[src/rtl/traffic_conflict_monitor.sv]
// ---------------------------------------------------------------------------
// traffic_conflict_monitor
//
// Safety stage placed between the 4-way traffic light controller and the
// physical lamp drivers. In NORMAL it forwards the controller's lamp codes
// with one registered cycle of latency and checks every cycle for:
//   - invalid codes
//   - conflicting greens/yellows
//   - illegal colour sequences
//   - minimum green, yellow and all-red dwell times
// Any violation latches a fault code and forces all roads to flashing red
// until the fault is acknowledged. The monitor then waits for a settled
// all-red period before it resumes forwarding.
//
// Lamp encoding: 00 RED, 01 YELLOW, 10 GREEN, 11 invalid (inputs) / DARK
// (outputs).
//
// Ports:
//   clk            system clock, rising edge
//   rst            synchronous active-high reset
//   r1..r4 [1:0]   lamp codes from the controller
//   clear          fault acknowledge, only looked at while faulted
//   l1..l4 [1:0]   registered lamp commands
//   fault          high while in FAULT
//   fault_code[2:0] first violation:
//                    0 none, 1 INVALID, 2 CONFLICT, 3 BAD_SEQ,
//                    4 SHORT_GREEN, 5 SHORT_YELLOW, 6 SHORT_ALLRED
//   fault_road[1:0] offending road index (0 = road 1)
//
// Optional feature, enabled by defining the macro FAULT_COUNT_EN:
//   fault_count[7:0]  saturating count of NORMAL->FAULT entries.
//                     It is not affected by clear.
// ---------------------------------------------------------------------------
module traffic_conflict_monitor #(
    parameter int MIN_GREEN   = 5,
    parameter int MIN_YELLOW  = 2,
    parameter int MIN_ALL_RED = 2,
    parameter int FLASH_HALF  = 4
) (
    input  logic       clk,
    input  logic       rst,
    input  logic [1:0] r1,
    input  logic [1:0] r2,
    input  logic [1:0] r3,
    input  logic [1:0] r4,
    input  logic       clear,
    output logic [1:0] l1,
    output logic [1:0] l2,
    output logic [1:0] l3,
    output logic [1:0] l4,
    output logic       fault,
    output logic [2:0] fault_code,
    output logic [1:0] fault_road
`ifdef FAULT_COUNT_EN
    ,
    output logic [7:0] fault_count
`endif
);

    // Dwell and all-red counters saturate at the largest minimum they are
    // compared against.
    localparam int SAT_GY  = (MIN_GREEN > MIN_YELLOW) ? MIN_GREEN : MIN_YELLOW;
    localparam int SAT_MAX = (SAT_GY > MIN_ALL_RED) ? SAT_GY : MIN_ALL_RED;
    localparam int CW      = $clog2(SAT_MAX) + 1;
    localparam int FW      = $clog2(FLASH_HALF) + 1;

    localparam logic [CW-1:0] SAT_V        = CW'(SAT_MAX);
    localparam logic [CW-1:0] ONE_V        = CW'(1);
    localparam logic [CW-1:0] ZERO_V       = CW'(0);
    localparam logic [CW-1:0] MIN_GREEN_V  = CW'(MIN_GREEN);
    localparam logic [CW-1:0] MIN_YELLOW_V = CW'(MIN_YELLOW);
    localparam logic [CW-1:0] MIN_ALLRED_V = CW'(MIN_ALL_RED);
    localparam logic [FW-1:0] FLASH_LAST_V = FW'(FLASH_HALF - 1);
    localparam logic [FW-1:0] FLASH_ZERO_V = FW'(0);
    localparam logic [FW-1:0] FLASH_ONE_V  = FW'(1);

    localparam logic [1:0] C_RED  = 2'b00;
    localparam logic [1:0] C_YEL  = 2'b01;
    localparam logic [1:0] C_GRN  = 2'b10;
    localparam logic [1:0] C_INV  = 2'b11;
    localparam logic [1:0] C_DARK = 2'b11;

    localparam logic [2:0] F_NONE    = 3'd0;
    localparam logic [2:0] F_INVALID = 3'd1;
    localparam logic [2:0] F_CONFLICT = 3'd2;
    localparam logic [2:0] F_BADSEQ  = 3'd3;
    localparam logic [2:0] F_SGREEN  = 3'd4;
    localparam logic [2:0] F_SYELLOW = 3'd5;
    localparam logic [2:0] F_SALLRED = 3'd6;

    typedef enum logic [1:0] {
        ST_NORMAL  = 2'd0,
        ST_FAULT   = 2'd1,
        ST_RECOVER = 2'd2
    } state_t;

    // Saturating increment shared by the dwell, all-red and recover counters.
    function automatic logic [CW-1:0] sat_inc(input logic [CW-1:0] v);
        logic [CW-1:0] res;
        if (v >= SAT_V) begin
            res = SAT_V;
        end else begin
            res = v + ONE_V;
        end
        return res;
    endfunction

    state_t        state_r;
    logic [1:0]    prev_r   [4];
    logic [CW-1:0] dwell_r  [4];
    logic [CW-1:0] allred_r;
    logic [CW-1:0] rec_cnt_r;
    logic [FW-1:0] flash_cnt_r;
    logic          flash_off_r;
    logic [1:0]    lamp_r   [4];

    logic [1:0]    code_s   [4];
    logic          all_red_s;
    logic [2:0]    nonred_cnt_s;
    logic [1:0]    conf_road_s;
    logic          inv_s;
    logic [1:0]    inv_road_s;
    logic          bad_s;
    logic [1:0]    bad_road_s;
    logic          sg_s;
    logic [1:0]    sg_road_s;
    logic          sy_s;
    logic [1:0]    sy_road_s;
    logic          sa_s;
    logic [1:0]    sa_road_s;
    logic          viol_s;
    logic [2:0]    viol_code_s;
    logic [1:0]    viol_road_s;
    logic [CW-1:0] rec_next_s;

    assign code_s[0] = r1;
    assign code_s[1] = r2;
    assign code_s[2] = r3;
    assign code_s[3] = r4;

    assign l1 = lamp_r[0];
    assign l2 = lamp_r[1];
    assign l3 = lamp_r[2];
    assign l4 = lamp_r[3];

    // Per-road rule checks on the current inputs versus the previous codes.
    // Roads are scanned from 3 down to 0 so that the lowest-indexed
    // offender is the value left in each *_road_s.
    always_comb begin
        all_red_s    = 1'b1;
        nonred_cnt_s = 3'd0;
        conf_road_s  = 2'd0;
        inv_s        = 1'b0;
        inv_road_s   = 2'd0;
        bad_s        = 1'b0;
        bad_road_s   = 2'd0;
        sg_s         = 1'b0;
        sg_road_s    = 2'd0;
        sy_s         = 1'b0;
        sy_road_s    = 2'd0;
        sa_s         = 1'b0;
        sa_road_s    = 2'd0;
        for (int i = 3; i >= 0; i--) begin
            if (code_s[i] != C_RED) begin
                all_red_s    = 1'b0;
                nonred_cnt_s = nonred_cnt_s + 3'd1;
                conf_road_s  = 2'(i);
            end else begin
            end
            if (code_s[i] == C_INV) begin
                inv_s      = 1'b1;
                inv_road_s = 2'(i);
            end else begin
            end
            if (((prev_r[i] == C_RED) && (code_s[i] == C_YEL)) ||
                ((prev_r[i] == C_YEL) && (code_s[i] == C_GRN)) ||
                ((prev_r[i] == C_GRN) && (code_s[i] == C_RED))) begin
                bad_s      = 1'b1;
                bad_road_s = 2'(i);
            end else begin
            end
            if ((prev_r[i] == C_GRN) && (code_s[i] == C_YEL) &&
                (dwell_r[i] < MIN_GREEN_V)) begin
                sg_s      = 1'b1;
                sg_road_s = 2'(i);
            end else begin
            end
            if ((prev_r[i] == C_YEL) && (code_s[i] == C_RED) &&
                (dwell_r[i] < MIN_YELLOW_V)) begin
                sy_s      = 1'b1;
                sy_road_s = 2'(i);
            end else begin
            end
            if ((prev_r[i] == C_RED) && (code_s[i] == C_GRN) &&
                (allred_r < MIN_ALLRED_V)) begin
                sa_s      = 1'b1;
                sa_road_s = 2'(i);
            end else begin
            end
        end
    end

    // Priority resolution: the lowest fault code wins.
    always_comb begin
        viol_s      = 1'b1;
        viol_code_s = F_NONE;
        viol_road_s = 2'd0;
        if (inv_s) begin
            viol_code_s = F_INVALID;
            viol_road_s = inv_road_s;
        end else if (nonred_cnt_s > 3'd1) begin
            viol_code_s = F_CONFLICT;
            viol_road_s = conf_road_s;
        end else if (bad_s) begin
            viol_code_s = F_BADSEQ;
            viol_road_s = bad_road_s;
        end else if (sg_s) begin
            viol_code_s = F_SGREEN;
            viol_road_s = sg_road_s;
        end else if (sy_s) begin
            viol_code_s = F_SYELLOW;
            viol_road_s = sy_road_s;
        end else if (sa_s) begin
            viol_code_s = F_SALLRED;
            viol_road_s = sa_road_s;
        end else begin
            viol_s = 1'b0;
        end
    end

    // The recover wait counts the current all-red cycle as well.
    always_comb begin
        rec_next_s = sat_inc(rec_cnt_r);
    end

    // Monitor state machine with registered lamp, fault and history state.
    always_ff @(posedge clk) begin
        if (rst) begin
            state_r     <= ST_NORMAL;
            fault       <= 1'b0;
            fault_code  <= F_NONE;
            fault_road  <= 2'd0;
            allred_r    <= MIN_ALLRED_V;
            rec_cnt_r   <= ZERO_V;
            flash_cnt_r <= FLASH_ZERO_V;
            flash_off_r <= 1'b0;
            for (int i = 0; i < 4; i++) begin
                prev_r[i]  <= C_RED;
                dwell_r[i] <= ZERO_V;
                lamp_r[i]  <= C_RED;
            end
`ifdef FAULT_COUNT_EN
            fault_count <= 8'd0;
`endif
        end else begin
            case (state_r)
                ST_NORMAL: begin
                    if (viol_s) begin
                        // The offending codes never reach the lamps; the
                        // first flash-ON cycle starts right away.
                        state_r     <= ST_FAULT;
                        fault       <= 1'b1;
                        fault_code  <= viol_code_s;
                        fault_road  <= viol_road_s;
                        flash_cnt_r <= FLASH_ZERO_V;
                        flash_off_r <= 1'b0;
                        for (int i = 0; i < 4; i++) begin
                            lamp_r[i] <= C_RED;
                        end
`ifdef FAULT_COUNT_EN
                        if (fault_count != 8'hFF) begin
                            fault_count <= fault_count + 8'd1;
                        end else begin
                            fault_count <= fault_count;
                        end
`endif
                    end else begin
                        for (int i = 0; i < 4; i++) begin
                            lamp_r[i] <= code_s[i];
                            prev_r[i] <= code_s[i];
                            if (code_s[i] == prev_r[i]) begin
                                dwell_r[i] <= sat_inc(dwell_r[i]);
                            end else begin
                                dwell_r[i] <= ONE_V;
                            end
                        end
                        if (all_red_s) begin
                            allred_r <= sat_inc(allred_r);
                        end else begin
                            allred_r <= ZERO_V;
                        end
                    end
                end

                ST_FAULT: begin
                    if (clear) begin
                        state_r    <= ST_RECOVER;
                        fault      <= 1'b0;
                        fault_code <= F_NONE;
                        fault_road <= 2'd0;
                        rec_cnt_r  <= ZERO_V;
                        for (int i = 0; i < 4; i++) begin
                            lamp_r[i] <= C_RED;
                        end
                    end else if (flash_cnt_r == FLASH_LAST_V) begin
                        // End of a half-period: the lamps take the new phase.
                        flash_cnt_r <= FLASH_ZERO_V;
                        flash_off_r <= ~flash_off_r;
                        for (int i = 0; i < 4; i++) begin
                            lamp_r[i] <= flash_off_r ? C_RED : C_DARK;
                        end
                    end else begin
                        flash_cnt_r <= flash_cnt_r + FLASH_ONE_V;
                        for (int i = 0; i < 4; i++) begin
                            lamp_r[i] <= flash_off_r ? C_DARK : C_RED;
                        end
                    end
                end

                ST_RECOVER: begin
                    for (int i = 0; i < 4; i++) begin
                        lamp_r[i] <= C_RED;
                    end
                    if (!all_red_s) begin
                        rec_cnt_r <= ZERO_V;
                    end else if (rec_next_s >= MIN_ALLRED_V) begin
                        // Settled: resume with a clean history in which an
                        // immediate green is legal.
                        state_r   <= ST_NORMAL;
                        rec_cnt_r <= ZERO_V;
                        allred_r  <= MIN_ALLRED_V;
                        for (int i = 0; i < 4; i++) begin
                            prev_r[i]  <= C_RED;
                            dwell_r[i] <= ZERO_V;
                        end
                    end else begin
                        rec_cnt_r <= rec_next_s;
                    end
                end

                default: begin
                    state_r    <= ST_FAULT;
                    fault      <= 1'b1;
                    fault_code <= F_NONE;
                    fault_road <= 2'd0;
                    for (int i = 0; i < 4; i++) begin
                        lamp_r[i] <= C_RED;
                    end
                end
            endcase
        end
    end

endmodule

[config.mk]
export PLATFORM = asap7
export DESIGN_NAME = traffic_conflict_monitor
export DESIGN_NICKNAME = d
export VERILOG_FILES = /design/src/rtl/traffic_conflict_monitor.sv
export SDC_FILE = /design/constraint.sdc
export NUM_CORES = 1
export LEC_CHECK = 0
export BUFFER_PORTS_ARGS = -buffer_cell BUFx2_ASAP7_75t_R
export CAP_MARGIN = 25
export CORE_UTILIZATION = 36
export CORNER = TC
export CTS_CLUSTER_DIAMETER = 50
export DETAILED_ROUTE_END_ITERATION = 10
export GPL_TIMING_DRIVEN = 0
export SLEW_MARGIN = 0
export SYNTH_ARGS = -nofsm -noshare
export SYNTH_HDL_FRONTEND = slang
export SYNTH_SLANG_ARGS = --single-unit
[constraint.sdc]
# times in ps, capacitances in fF
create_clock -name clk -period 304 [get_ports clk]
set_input_delay 15.2 -clock clk [delete_from_list [all_inputs] [get_ports clk]]
set_output_delay 15.2 -clock clk [all_outputs]
set_load 5 [all_outputs]
# == Word-level counts from Yosys, hierarchy flattened ==
# Memory sizes are Yosys's and may differ from the RTL's.
# Cells that the tools add are included.
# totals
register_bits,20
ramBits,32
in_bits,11
out_inout_bits,14
elab_cells,437
mem_count,3
# classes
n_addsub,10
magnitude_cmp,17
eq_ne,34
mux,248
n_bitwise,50
reduce_logical,67
# mem_list
memory,depth,word_bits,read_ports,rd_ports_with_merged_regs,wr,line,text
dwell_r,4,4,4,0,4,110,logic [CW-1:0] dwell_r [4];
lamp_r,4,2,4,0,4,115,logic [1:0] lamp_r [4];
prev_r,4,2,4,0,4,109,logic [1:0] prev_r [4];
# ops
cell,n
$mux W4,41
$mux W2,74
$mux W1,111
$or A1 B1 Y1,48
$mux W3,14
$logic_and A1 B1 Y1,36
$eq A2 B2 Y1 const B,13
$add A4 B1 Y4 const B,6
$ge A4 B3 Y1 const B,6
$lt A4 B2 Y1 const B,5
$eq A2 B1 Y1 const B,9
$logic_not A2 Y1,9
$lt A4 B3 Y1 const B,4
$pmux W4 S2,2
$ne A2 B2 Y1 const B,7
$reduce_bool A2 Y1,7
$add A3 B1 Y3 const B,4
$pmux W2 S3,2
$reduce_and A4 Y1,3
$pmux W3 S3,1
$eq A2 B2 Y1,4
$logic_or A1 B1 Y1,8
$pmux W3 S2,1
$reduce_and A3 Y1,2
other kinds (8),9

# == Depth between registers and ports, before layout ==
# Gate-level depths: netlist of the first run.
# An unclocked memory read counts as a cell.
# logic_depth
word_depth,25
mapped_depth,10
mapped_depth_nobuf,7

# == Worst setup path after synthesis of the first run ==
# Ideal clock, no wire load.
# synth_timing
path_kind,register to register
from,memory prev_r[0][1]
to,memory dwell_r[1][2] (netlist name)
setup_ps,20.3
arrival_ps,310.8
t_required_ps,283.7
setup_slack_ps,-27.2
path_stages_with_launch,9
path_buffers,1
synth_period_minus_slack_ps,331.2
path_cell_list,DFFHQNx1 XOR2x2 OR3x1 AND3x1 AND4x2 AND3x1 BUFx6f AND2x4 AO32x2
# synth_lines
element,line
from (decl),109
to (decl),110

==> reports/results.env, run 1 <==
PORT_BUFFERS=24
SETUP.WORST_PATH.END_CLASS='flop'
WORSTSETUPENDPOINT='dwell_r[1][2]'
HOLD_VIOL=0
CRIT_PATH_MAX_FANOUT=6
FMAX_GHz=2.97
LAYOUT-DRIVE-GT1-SHARE=0.395
SYNTH-SEQ-AREA-SHARE=0.303
MOST-COMMON-LAYOUT-CELLS='INVx1_ASAP7_75t_R, DFFHQNx1_ASAP7_75t_R, BUFx2_ASAP7_75t_R'
FINISH.INSTANCE_AREA_SQ_UM=54.6
WORST_R2R_DST='dwell_r[1][2]'
WORST_SETUP_HOLD_PATH_CLK_SLEW_PS=26
DIE_Y_MICRONS=13.1
POWER_DENSITY_mW_PER_MM2=7250
POSTROUTEANTENNANETS=0
START_KIND='flop'
FINAL_MAX_SLEW_VIOL_COUNT=0
MIN_PERIOD_OVER_PERIOD=1.11
ROUTE.M4.WL_MICRONS=91
DP_HPWL_MICRONS=752
SETUP.WORST_PATH.START='allred_r[1]'
FLOORPLAN.DIE_AREA_SQ_UM=171
FIRST_GLOBAL_VIAS=3321
ROUTEDLENGTHM2_MICRONS=422
LAYOUT_SETUP_WS_PS=-32.9
MAXCAP_VIOL_COUNT=0
FINAL_NET_COUNT=446
TIMING.RR.START='allred_r[1]'
CRIT_PATH_CLASS='flop to flop'
MULTI_INPUT_COMB_AREA_SQ_UM=29.3
ANTENNA-DIODE-COUNT=0
RR_WORST_DEPTH=8
VIOLATIONS='setup timing'
POST-ROUTE-DRC-COUNT=0
CTS_HTREE_LEVELS=2
RUN_STATUS='complete, but fails checks'
GRT_FIRST_PASS_WIRELENGTH_MICRONS=1650
SYNTH.FF_LATCH_COUNT=46
PIN_COUNT=25
LAYOUT.CELLS.MOST_COMMON='INVx1_ASAP7_75t_R'
YOSYSUNIQUECELLTYPES=40
FIRSTDRTPASSITERS=3
SYNTHESIZED_INSTANCE_COUNT=369
TRITONCTS='done'
FLOORPLAN.ROWS=40
DETAIL_ROUTE.ITER0.VIOLATIONS=77
RSZ0062_AT_GRT='yes'
INITIAL_UTIL=0.372
SETUP-VIOLATIONS-FINAL=43
ROOT_BUFFER='BUFx4_ASAP7_75t_R'
GP_CONGESTION=0.612
FINAL_WL_MICRONS=1050
SYN_AREA_SQ_UM=44.3
SYNTH_WARNINGS=1
REGTOREGSETUPSLACK_PS=-33
SLEW_HEADROOM=0.749
AREA.SEQUENTIAL_SQ_UM=13.5
AREA_GROWTH_SYN_TO_LAYOUT_PCT=23.3
POST_ROUTE_MINIMUM_PERIOD_PS=337
SYN_AREA_PER_CELL_SQ_UM=0.120
VIAS=3648
WORST-ENDPOINT-ARRIVAL_PS=386
DESIGN.CORE.AREA_SQ_UM=119
POWER_LEAKAGE_nW=54.6
DPL_CELL_AREA_SQ_UM=48.6
LARGEST_VDD_SUPPLY_DROP_mV=4.91
WL_PER_CELL_MICRONS=2.05
CHIPWIDTH_MICRONS=13.1
FINAL.SETUP_SKEW_PS=4.51
WORST-ENDPOINT-REQUIRED_PS=353
FIN_HOLD_WS_PS=1.49
WORST_SKEW_PAIR.LATE_LATENCY_PS=60
MIN-DELAY-PATH-CLASS='input port to flop'
FILL_CELLS=612
CLOCK_TREE.BUFFER_DEPTH=2
DETAIL_ROUTE.VIAS_PER_CELL=7.08
TRITONCTS_NUM_SINKS=46
CTS_MADE_BUFFERS=5
MAX_SLEW.WORST_PIN.SLEW_PS=80.4
GRT_START_MAX_NET_PINS=14
SYN-NUM-NETS=380
ALL_LAYER_GR_USAGE=0.0770
GLOBALROUTEOVERFLOWTOTAL=0
ROUTE.M3.WL_MICRONS=526
## cell usage after synthesis
master / number / area, sq um
OA211x2_ASAP7_75t_R: 12 / 1.40
AND4x1_ASAP7_75t_R: 8 / 0.816
XOR2x2_ASAP7_75t_R: 9 / 1.44
NAND2x1_ASAP7_75t_R: 22 / 1.92
OR4x2_ASAP7_75t_R: 1 / 0.117
NOR2x1_ASAP7_75t_R: 16 / 1.40
NOR3x1_ASAP7_75t_R: 1 / 0.160
AND2x2_ASAP7_75t_R: 19 / 1.66
AND5x1_ASAP7_75t_R: 13 / 1.52
AOI221x1_ASAP7_75t_R: 1 / 0.204
OA21x2_ASAP7_75t_R: 16 / 1.63
AO221x1_ASAP7_75t_R: 3 / 0.437
AO21x1_ASAP7_75t_R: 24 / 2.10
BUFx6f_ASAP7_75t_R: 3 / 0.437
BUFx2_ASAP7_75t_R: 9 / 0.656
AO32x1_ASAP7_75t_R: 9 / 1.05
OR3x1_ASAP7_75t_R: 20 / 1.75
XNOR2x2_ASAP7_75t_R: 2 / 0.321
INVx1_ASAP7_75t_R: 51 / 2.23
AO22x2_ASAP7_75t_R: 1 / 0.146
AOI21x1_ASAP7_75t_R: 12 / 1.40
OAI22x1_ASAP7_75t_R: 1 / 0.146
OR5x1_ASAP7_75t_R: 4 / 0.467
OA31x2_ASAP7_75t_R: 1 / 0.219
AOI211x1_ASAP7_75t_R: 3 / 0.525
AND3x1_ASAP7_75t_R: 21 / 1.84
NAND3x2_ASAP7_75t_R: 1 / 0.292
OA22x2_ASAP7_75t_R: 2 / 0.292
AOI22x1_ASAP7_75t_R: 1 / 0.146
AO22x1_ASAP7_75t_R: 4 / 0.525
AO32x2_ASAP7_75t_R: 1 / 0.131
OR4x1_ASAP7_75t_R: 10 / 1.02
OR2x2_ASAP7_75t_R: 7 / 0.612
AND2x4_ASAP7_75t_R: 1 / 0.146
OAI21x1_ASAP7_75t_R: 7 / 0.816
BUFx4f_ASAP7_75t_R: 2 / 0.233
OR3x2_ASAP7_75t_R: 1 / 0.102
DFFHQNx1_ASAP7_75t_R: 46 / 13.4
AND4x2_ASAP7_75t_R: 2 / 0.233
NAND3x1_ASAP7_75t_R: 2 / 0.321
## area by class of cell
cell class / instances / area share
plain buffers: 14 / 0.0291
clock buffers: 7 / 0.0168
repair buffers: 58 / 0.0868
well taps: 80 / 0.0427
multi-input cells: 259 / 0.537
inverters: 51 / 0.0409
flip-flops and latches: 46 / 0.246
## registers in the layout (all words and copies together), names as in the netlist
| register | cells |
|---|---|
| fault_code | 3 |
| allred_r | 3 |
| dwell_r | 14 |
| fault_road | 2 |
| flash_off_r | 1 |
| lamp_r | 8 |
| prev_r | 8 |
| rec_cnt_r | 1 |
| fault | 1 |
| flash_cnt_r | 3 |
| state_r | 2 |
## per-layer routing
layer	GRT usage	share of wire	up-vias
M1	-	-	1462
M6	0	0	0
M7	0	0	-
M3	0.160	0.50	162
M5	0.0149	0.012	0
M4	0.0232	0.086	17
M2	0.176	0.40	2007
## worst min path at each step
stage / from / end / depth (start not counted)
CTS: rst / dwell_r[2][2] / 4
global placement: rst / dwell_r[2][2] / 3
floorplan: rst / dwell_r[2][2] / 2
global route: rst / dwell_r[2][2] / 4
finish: rst / dwell_r[2][2] / 4
detailed placement: rst / dwell_r[2][2] / 3
## stage by stage
step	total power, mW	util	worst slack, ps	setup TNS [ps]	cells
2_1_floorplan	0.268	-	-25.4	-453	369
4_1_cts	0.397	0.453	-26.7	-792	513
3_5_place_dp	0.284	0.409	-54.8	-1632	473
3_3_place_gp	0.284	0.409	-53.9	-1636	473
5_1_grt	0.407	0.459	-39.1	-1195	515
6_report	0.396	0.459	-32.9	-898	515
## power by group
part | switching, mW | leakage [nW] | total (mW) | internal [mW]
clock | 0.0587 | 1.21 | 0.116 | 0.0574
sequential | 0.00445 | 10.3 | 0.191 | 0.187
combinational | 0.0504 | 43.1 | 0.0885 | 0.0381
total | 0.114 | 54.6 | 0.396 | 0.282
## critical path, cell delays in order, from the launching register on
cell                  delay [ps]
DFFHQNx1_ASAP7_75t_R          65
NAND2x1_ASAP7_75t_R           33
OR4x1_ASAP7_75t_R             31
AND4x1_ASAP7_75t_R            39
AND5x2_ASAP7_75t_R            44
AND3x4_ASAP7_75t_R            35
BUFx12f_ASAP7_75t_R           19
AND2x4_ASAP7_75t_R            25
AO32x2_ASAP7_75t_R            29
## timing repair
| action | CTS | global route |
|---|---|---|
| setup buffers | 27 | 2 |
| resized for setup | 16 | 5 |
| gates cloned | 3 | 0 |
| endpoints found under the setup margin | 44 | 44 |
| hold buffers | 3 | 0 |
| endpoints found under the hold margin | 3 | 0 |
| pin swaps | 27 | 11 |
## cells by family after synthesis
group                  Yosys count  synth area share
AO/OA/AOI/OAI                   98             0.252
XOR/XNOR                        11            0.0398
buffers and inverters           65            0.0803
flip-flops                      46             0.303
AND/OR/NAND/NOR                149             0.325
Power figures use the tool's default switching activity.
==> run 2, diff against run 1 <==
- CORE_ASPECT_RATIO: default -> 1.25
- SLEW_MARGIN: 0 -> 25
==> run 2 against run 1 <==
  * The run still ends with setup timing unresolved
  * Non-clock buffer count increased by 9
  * Largest cell class unchanged
  * Critical endpoint unchanged
  * Largest power group unchanged
  * Design area increased by 2.1%
  * Setup slack improved by 6.2 ps
  * Combinational power increased by 0.5%
==> reports/results.env, run 2 (synthesized netlist as in run 1, its figures left out) <==
GRT_START_MAX_NET_PINS=14  # unchanged
CRIT_PATH_CLASS='flop to flop'  # unchanged
CHIPWIDTH_MICRONS=11.9  # was 13.1 microns
POSTROUTEANTENNANETS=0  # unchanged
DP_HPWL_MICRONS=752  # about the same
DPL_CELL_AREA_SQ_UM=48.9  # was 48.6 sq um
LAYOUT.CELLS.MOST_COMMON='INVx1_ASAP7_75t_R'  # unchanged
MOST-COMMON-LAYOUT-CELLS='INVx1_ASAP7_75t_R, DFFHQNx1_ASAP7_75t_R, BUFx3_ASAP7_75t_R'  # was INVx1_ASAP7_75t_R, DFFHQNx1_ASAP7_75t_R, BUFx2_ASAP7_75t_R
CRIT_PATH_MAX_FANOUT=6  # unchanged
ANTENNA-DIODE-COUNT=0  # unchanged
PLACEDCELLCOUNT=483  # was 473
DESIGN.CORE.AREA_SQ_UM=120  # was 119 sq um
FINISH.INSTANCE_AREA_SQ_UM=55.8  # was 54.6 sq um
FLOORPLAN.DIE_AREA_SQ_UM=172  # was 171 sq um
FLOORPLAN.ROWS=45  # was 40
POWER_DENSITY_mW_PER_MM2=6990  # was 7250 mW/mm^2
PIN_COUNT=25  # unchanged
VIAS=3716  # was 3648
DETAIL_ROUTE.VIAS_PER_CELL=6.95  # was 7.08
FMAX_GHz=3.02  # was 2.97 GHz
LARGEST_VDD_SUPPLY_DROP_mV=3.87  # was 4.91 mV
REGTOREGSETUPSLACK_PS=-27  # was -33 ps
FLIP_FLOP_COUNT_OF_THE_LARGEST_REGISTER_AFTER_LAYOUT=14  # unchanged
SHARE_SEQ_OF_TOTAL_POWER=0.490  # was 0.483
GLOBALROUTEOVERFLOWTOTAL=0  # unchanged
INITIAL_UTIL=0.369  # was 0.372
DPL_WORST_SLACK_PS=-56.6  # was -54.8 ps
FINISH.UTILIZATION=0.464  # was 0.459
GRT_FIRST_PASS_WIRELENGTH_MICRONS=1670  # was 1650 microns
REGISTERS.TOP_BY_FF_COUNT='dwell_r'  # unchanged
TRITONCTS='done'  # unchanged
FINALNONFILLERCELLS=535  # was 515
PORT_BUFFERS=24  # unchanged
MIN_PERIOD_OVER_PERIOD=1.09  # was 1.11
HOLD_VIOL=0  # unchanged
SW_FRAC_OF_TOTAL=0.288  # was 0.287
REPORT.POWER.TOTAL_uW=390  # was 396 uW
CP_SLOWEST_CELL='DFFHQNx1_ASAP7_75t_R'  # unchanged
FINAL_WL_MICRONS=1060  # was 1050 microns
RSZ0062_AT_GRT='yes'  # unchanged
MIN-DELAY-PATH-CLASS='input port to flop'  # unchanged
POWER_REPORT.INTERNAL_TOTAL_uW=278  # was 282 uW
WORST-ENDPOINT-ARRIVAL_PS=378  # was 386 ps
FIN_HOLD_WS_PS=3.75  # was 1.49 ps
ROOT_BUFFER='BUFx4_ASAP7_75t_R'  # unchanged
FINAL.SETUP_SKEW_PS=4.48  # was 4.51 ps
CTS_HTREE_LEVELS=2  # unchanged
COMB_POWER_SHARE=0.228  # was 0.224
FIRSTDRTPASSITERS=4  # was 3
SLEW_HEADROOM=0.735  # was 0.749
GP_CONGESTION=0.592  # was 0.612
WORST_SETUP_HOLD_PATH_CLK_SLEW_PS=24  # was 26 ps
POST-ROUTE-DRC-COUNT=0  # unchanged
FINAL.SETUP.TNS_PS=-758  # was -898 ps
CP_SLOWEST_STAGE_DELAY_PS=67  # was 65 ps
NET-SWITCHING-POWER_uW=112  # was 114 uW
AREA_GROWTH_SYN_TO_LAYOUT_PCT=25.9  # was 23.3%
DIE_Y_MICRONS=14.4  # was 13.1 microns
FINAL_MAX_SLEW_VIOL_COUNT=0  # unchanged
LAYOUT_SETUP_WS_PS=-26.7  # was -32.9 ps
TRITONCTS_NUM_SINKS=46  # unchanged
WORSTPATHCELLLIST='NAND2x1 > OR5x1 > AND4x1 > AND5x2 > AND3x4 > BUFx12f > AND2x4 > AO32x2'  # was NAND2x1 > OR4x1 > AND4x1 > AND5x2 > AND3x4 > BUFx12f > AND2x4 > AO32x2
P_CLK_FRAC=0.283  # was 0.293
MAXCAP_VIOL_COUNT=0  # unchanged
VIOLATIONS='setup timing'  # unchanged
SETUP-VIOLATIONS-FINAL=43  # unchanged
RUN_STATUS='complete, but fails checks'  # unchanged
WORST_SKEW_PAIR.LATE_LATENCY_PS=58  # was 60 ps
FILL_CELLS=616  # was 612
WL_PER_CELL_MICRONS=1.98  # was 2.05 microns
LARGEST_REGISTERS='dwell_r x14, lamp_r x8, prev_r x8'  # unchanged
MAX_SLEW.WORST_PIN.SLEW_PS=85.0  # was 80.4 ps
CLOCK_TREE.BUFFER_DEPTH=2  # unchanged
FINAL_NET_COUNT=455  # was 446
START_KIND='flop'  # unchanged
ALL_LAYER_GR_USAGE=0.0763  # was 0.0770
WORST-ENDPOINT-REQUIRED_PS=352  # was 353 ps
DETAIL_ROUTE.ITER0.VIOLATIONS=77  # unchanged
FIRST_GLOBAL_VIAS=3526  # was 3321
POWER_LEAKAGE_nW=56.6  # was 54.6 nW
LAYOUT-DRIVE-GT1-SHARE=0.409  # was 0.395
SETUP.WORST_PATH.END_CLASS='flop'  # unchanged
POST_ROUTE_MINIMUM_PERIOD_PS=331  # was 337 ps
CTS_MADE_BUFFERS=5  # unchanged
## run 2: cell types whose count changed in the layout (fill, tap and decap cells not counted), sizes merged
cell	previous run	this run
BUF	79	89
## run 2: cell type report
cell class,instances,area [sq um],area share
Inverter,51,2.25,0.0403
Multi-Input combinational cell,259,29.4,0.527
Tap cell,90,2.62,0.0471
Clock buffer,8,0.904,0.0162
Buffer,14,1.59,0.0285
Sequential cell,46,13.4,0.241
Timing Repair Buffer,67,5.58,0.100
## run 2: path summary, 6_finish.rpt
kind	start	endpoint	cells past startpoint
hold reg to reg	flash_cnt_r[2]	flash_cnt_r[2]	1
hold / removal	rst	dwell_r[2][2]	4
setup / recovery	allred_r[1]	dwell_r[1][2]	8
setup reg to reg	allred_r[1]	dwell_r[1][2]	8
## run 2: timing repair
| item | in CTS | in global routing |
|---|---|---|
| setup buffers | 34 | 4 |
| cloned | 3 | 0 |
| hold buffers | 3 | 0 |
| endpoints found under the setup margin | 44 | 44 |
| pin swaps | 32 | 5 |
| resized for setup | 17 | 7 |
| endpoints found under the hold margin | 3 | 0 |
## run 2: power groups by stage
stage | clock network (mW) | logic (mW) | registers [mW]
2_1_floorplan | 0 | 0.0700 | 0.198
3_3_place_gp | 0 | 0.0851 | 0.199
5_1_grt | 0.116 | 0.0928 | 0.191
4_1_cts | 0.112 | 0.0882 | 0.191
6_report | 0.110 | 0.0889 | 0.191
3_5_place_dp | 0 | 0.0852 | 0.199
## run 2: critical path, delay by kind of cell (launching register included)
family	cells	cell delay (ps)
AOI/OAI and AO/OA	1	29
buffers and inverters	1	20
DFF	1	67
and+or+nand+nor	6	201
## run 2: layer usage
| layer | share of wire | GRT usage | wire length (microns) |
|---|---|---|---|
| M2 | 0.35 | 0.154 | 369 |
| M3 | 0.56 | 0.178 | 591 |
| M4 | 0.073 | 0.0127 | 77 |
| M5 | 0.021 | 0.0197 | 22 |
| M6 | 0 | 0 | 0 |
| M7 | 0 | 0 | 0 |
==> run 3, diff against run 2 <==
- CORE_ASPECT_RATIO: 1.25 -> 1.1
- PLACE_DENSITY_LB_ADDON: default -> 0.25
- SETUP_SLACK_MARGIN: default -> 15.0
==> run 3 against run 2 <==
  * The flow still finishes with violations (setup timing)
  * Power decreased by 0.36%
  * Register-to-register slack got worse by 3 ps
  * Via count fell by 1.1%
  * Non-clock buffer count shrank 10
  * Fmax shrank 0.77%
  * Final cell count is 3.0% lower
  * Global-route usage is 0.47 points lower
  * Largest power group unchanged
  * Sequential share of layout area increased by 0.96 points
  * Hold slack worse by 1.2 ps
  * First-iteration DRC count increased by 55%
  * Die area is 0.13% lower
  * Critical endpoint is now dwell_r[3][1]
==> reports/results.env, run 3 (synthesized netlist as in run 1, its figures left out) <==
REPORT.POWER.TOTAL_uW=389  # was 390 uW
MULTI_INPUT_COMB_AREA_SQ_UM=28.5  # was 29.4 sq um
LAYOUT.CELLS.MOST_COMMON='INVx1_ASAP7_75t_R'  # unchanged
WORST-ENDPOINT-REQUIRED_PS=351  # was 352 ps
MAX_SLEW.WORST_PIN.SLEW_PS=83.8  # was 85.0 ps
P_CLK_FRAC=0.283  # about the same
FIN_HOLD_WS_PS=2.51  # was 3.75 ps
TRITONCTS_NUM_SINKS=46  # unchanged
MOST-COMMON-LAYOUT-CELLS='INVx1_ASAP7_75t_R, DFFHQNx1_ASAP7_75t_R, BUFx2_ASAP7_75t_R'  # was INVx1_ASAP7_75t_R, DFFHQNx1_ASAP7_75t_R, BUFx3_ASAP7_75t_R
PIN_COUNT=25  # unchanged
RSZ0062_AT_GRT='yes'  # unchanged
FMAX_GHz=3.00  # was 3.02 GHz
DESIGN.CORE.AREA_SQ_UM=119  # was 120 sq um
LARGEST_VDD_SUPPLY_DROP_mV=3.58  # was 3.87 mV
GLOBALROUTEOVERFLOWTOTAL=0  # unchanged
FLIP_FLOP_COUNT_OF_THE_LARGEST_REGISTER_AFTER_LAYOUT=14  # unchanged
ROOT_BUFFER='BUFx4_ASAP7_75t_R'  # unchanged
GRT_FIRST_PASS_WIRELENGTH_MICRONS=1580  # was 1670 microns
MIN-DELAY-PATH-CLASS='input port to flop'  # unchanged
MIN_PERIOD_OVER_PERIOD=1.10  # was 1.09
TIMING.HOLD.WORST_PATH_DEPTH=3  # was 4
POWER_LEAKAGE_nW=53.5  # was 56.6 nW
DETAIL_ROUTE.ITER0.VIOLATIONS=119  # was 77
RUN_STATUS='complete, but fails checks'  # unchanged
AREA.SEQUENTIAL_SQ_UM=13.5  # was 13.4 sq um
POSTROUTEANTENNANETS=0  # unchanged
NET-SWITCHING-POWER_uW=111  # was 112 uW
POWER_DENSITY_mW_PER_MM2=7230  # was 6990 mW/mm^2
TRITONCTS='done'  # unchanged
ROUTE.M4.WL_MICRONS=77  # unchanged
START_KIND='flop'  # unchanged
FINAL.SETUP_SKEW_PS=4.28  # was 4.48 ps
DIE_Y_MICRONS=13.6  # was 14.4 microns
FINAL_MAX_SLEW_VIOL_COUNT=0  # unchanged
ROUTEDLENGTHM2_MICRONS=399  # was 369 microns
ROUTE.M3.WL_MICRONS=525  # was 591 microns
MAXCAP_VIOL_COUNT=0  # unchanged
SLEW_HEADROOM=0.738  # was 0.735
GRT_START_MAX_NET_PINS=14  # unchanged
FLOORPLAN.DIE_AREA_SQ_UM=171  # was 172 sq um
VIOLATIONS='setup timing'  # unchanged
CLOCK_TREE.BUFFER_DEPTH=2  # unchanged
POST_ROUTE_MINIMUM_PERIOD_PS=333  # was 331 ps
CTS_HTREE_LEVELS=2  # unchanged
LAYOUT_SETUP_WS_PS=-29.3  # was -26.7 ps
WORST-ENDPOINT-ARRIVAL_PS=380  # was 378 ps
POWER_REPORT.INTERNAL_TOTAL_uW=278  # about the same
HOLD_VIOL=0  # unchanged
POST-ROUTE-DRC-COUNT=0  # unchanged
FILL_CELLS=624  # was 616
AREA_GROWTH_SYN_TO_LAYOUT_PCT=21.4  # was 25.9%
CRIT_PATH_MAX_FANOUT=6  # unchanged
TOPROUTINGLAYERUSED='M5'  # unchanged
WORST_SKEW_PAIR.LATE_LATENCY_PS=59  # was 58 ps
CRIT_PATH_CLASS='flop to flop'  # unchanged
ANTENNA-DIODE-COUNT=0  # unchanged
CHIPWIDTH_MICRONS=12.6  # was 11.9 microns
DP_HPWL_MICRONS=740  # was 752 microns
RR_WORST_DEPTH=8  # unchanged
WL_PER_CELL_MICRONS=1.96  # was 1.98 microns
SETUP.WORST_PATH.END_CLASS='flop'  # unchanged
DETAIL_ROUTE.VIAS_PER_CELL=7.08  # was 6.95
SHARE_SEQ_OF_TOTAL_POWER=0.491  # was 0.490
COMB_POWER_SHARE=0.225  # was 0.228
FIRST_GLOBAL_VIAS=3239  # was 3526
INITIAL_UTIL=0.371  # was 0.369
SW_FRAC_OF_TOTAL=0.286  # was 0.288
FINAL.SETUP.TNS_PS=-759  # was -758 ps
VIAS=3674  # was 3716
SETUP-VIOLATIONS-FINAL=42  # was 43
CTS_MADE_BUFFERS=5  # unchanged
FIRSTDRTPASSITERS=4  # unchanged
REGISTERS.TOP_BY_FF_COUNT='dwell_r'  # unchanged
FINAL_NET_COUNT=445  # was 455
LAYOUT-DRIVE-GT1-SHARE=0.384  # was 0.409
LARGEST_REGISTERS='dwell_r x14, lamp_r x8, prev_r x8'  # unchanged
PORT_BUFFERS=24  # unchanged
FLOORPLAN.ROWS=42  # was 45
DPL_WORST_SLACK_PS=-54.4  # was -56.6 ps
WORST_SETUP_HOLD_PATH_CLK_SLEW_PS=27  # was 24 ps
FINAL_WL_MICRONS=1020  # was 1060 microns
GP_CONGESTION=0.600  # was 0.592
ALL_LAYER_GR_USAGE=0.0716  # was 0.0763
run 3: what timing repair did:
action | 4_1_cts | 5_1_grt
cloned | 2 | 1
setup buffers | 16 | 12
gates resized for setup | 9 | 5
pin swaps | 16 | 4
endpoints found under the setup margin | 44 | 44
hold buffers | 3 | 0
hold endpoints to repair | 3 | 0
run 3: path summary, 6_finish.rpt:
check / slack [ps] / start / to
max: -29 / allred_r[1] / dwell_r[3][1]
min reg2reg: 54 / flash_cnt_r[2] / flash_cnt_r[2]
max reg2reg: -29 / allred_r[1] / dwell_r[3][1]
min: 3 / r1[1] / lamp_r[0][1]
run 3: per-layer routing:
layer,track usage,up-vias
M3,0.155,188
M1,-,1461
M5,0.0156,0
M4,0.0144,19
M2,0.159,2006
M7,0,-
M6,0,0
run 3: stage by stage:
stage / cells / area (sq um) / utilization
4_1_cts: 506 / 52.5 / 0.440
3_3_place_gp: 477 / 48.9 / 0.410
5_1_grt: 519 / 53.7 / 0.450
2_1_floorplan: 369 / 44.7 / -
3_5_place_dp: 477 / 48.9 / 0.410
6_report: 519 / 53.7 / 0.450
run 3: final cells by class:
class / count / share of cell area
tap: 84 / 0.0456
clock buffer: 8 / 0.0168
sequential: 46 / 0.250
multi-input combinational: 259 / 0.531
timing repair buffer: 57 / 0.0855
inverter: 51 / 0.0415
buffer: 14 / 0.0296
run 3: worst max-delay path: stages (launching register included):
cell	delay, ps
DFFHQNx1_ASAP7_75t_R	65
NAND2x1_ASAP7_75t_R	33
OR5x1_ASAP7_75t_R	32
AND4x1_ASAP7_75t_R	36
AND5x2_ASAP7_75t_R	43
AND3x4_ASAP7_75t_R	34
BUFx12f_ASAP7_75t_R	19
AND4x1_ASAP7_75t_R	32
OA21x2_ASAP7_75t_R	21
run 3: power groups by stage:
| stage | clock (mW) | combinational [mW] | sequential (mW) |
|---|---|---|---|
| 5_1_grt | 0.117 | 0.0919 | 0.191 |
| 6_report | 0.110 | 0.0876 | 0.191 |
| 2_1_floorplan | 0 | 0.0701 | 0.198 |
| 4_1_cts | 0.112 | 0.0875 | 0.191 |
| 3_3_place_gp | 0 | 0.0849 | 0.199 |
| 3_5_place_dp | 0 | 0.0852 | 0.199 |
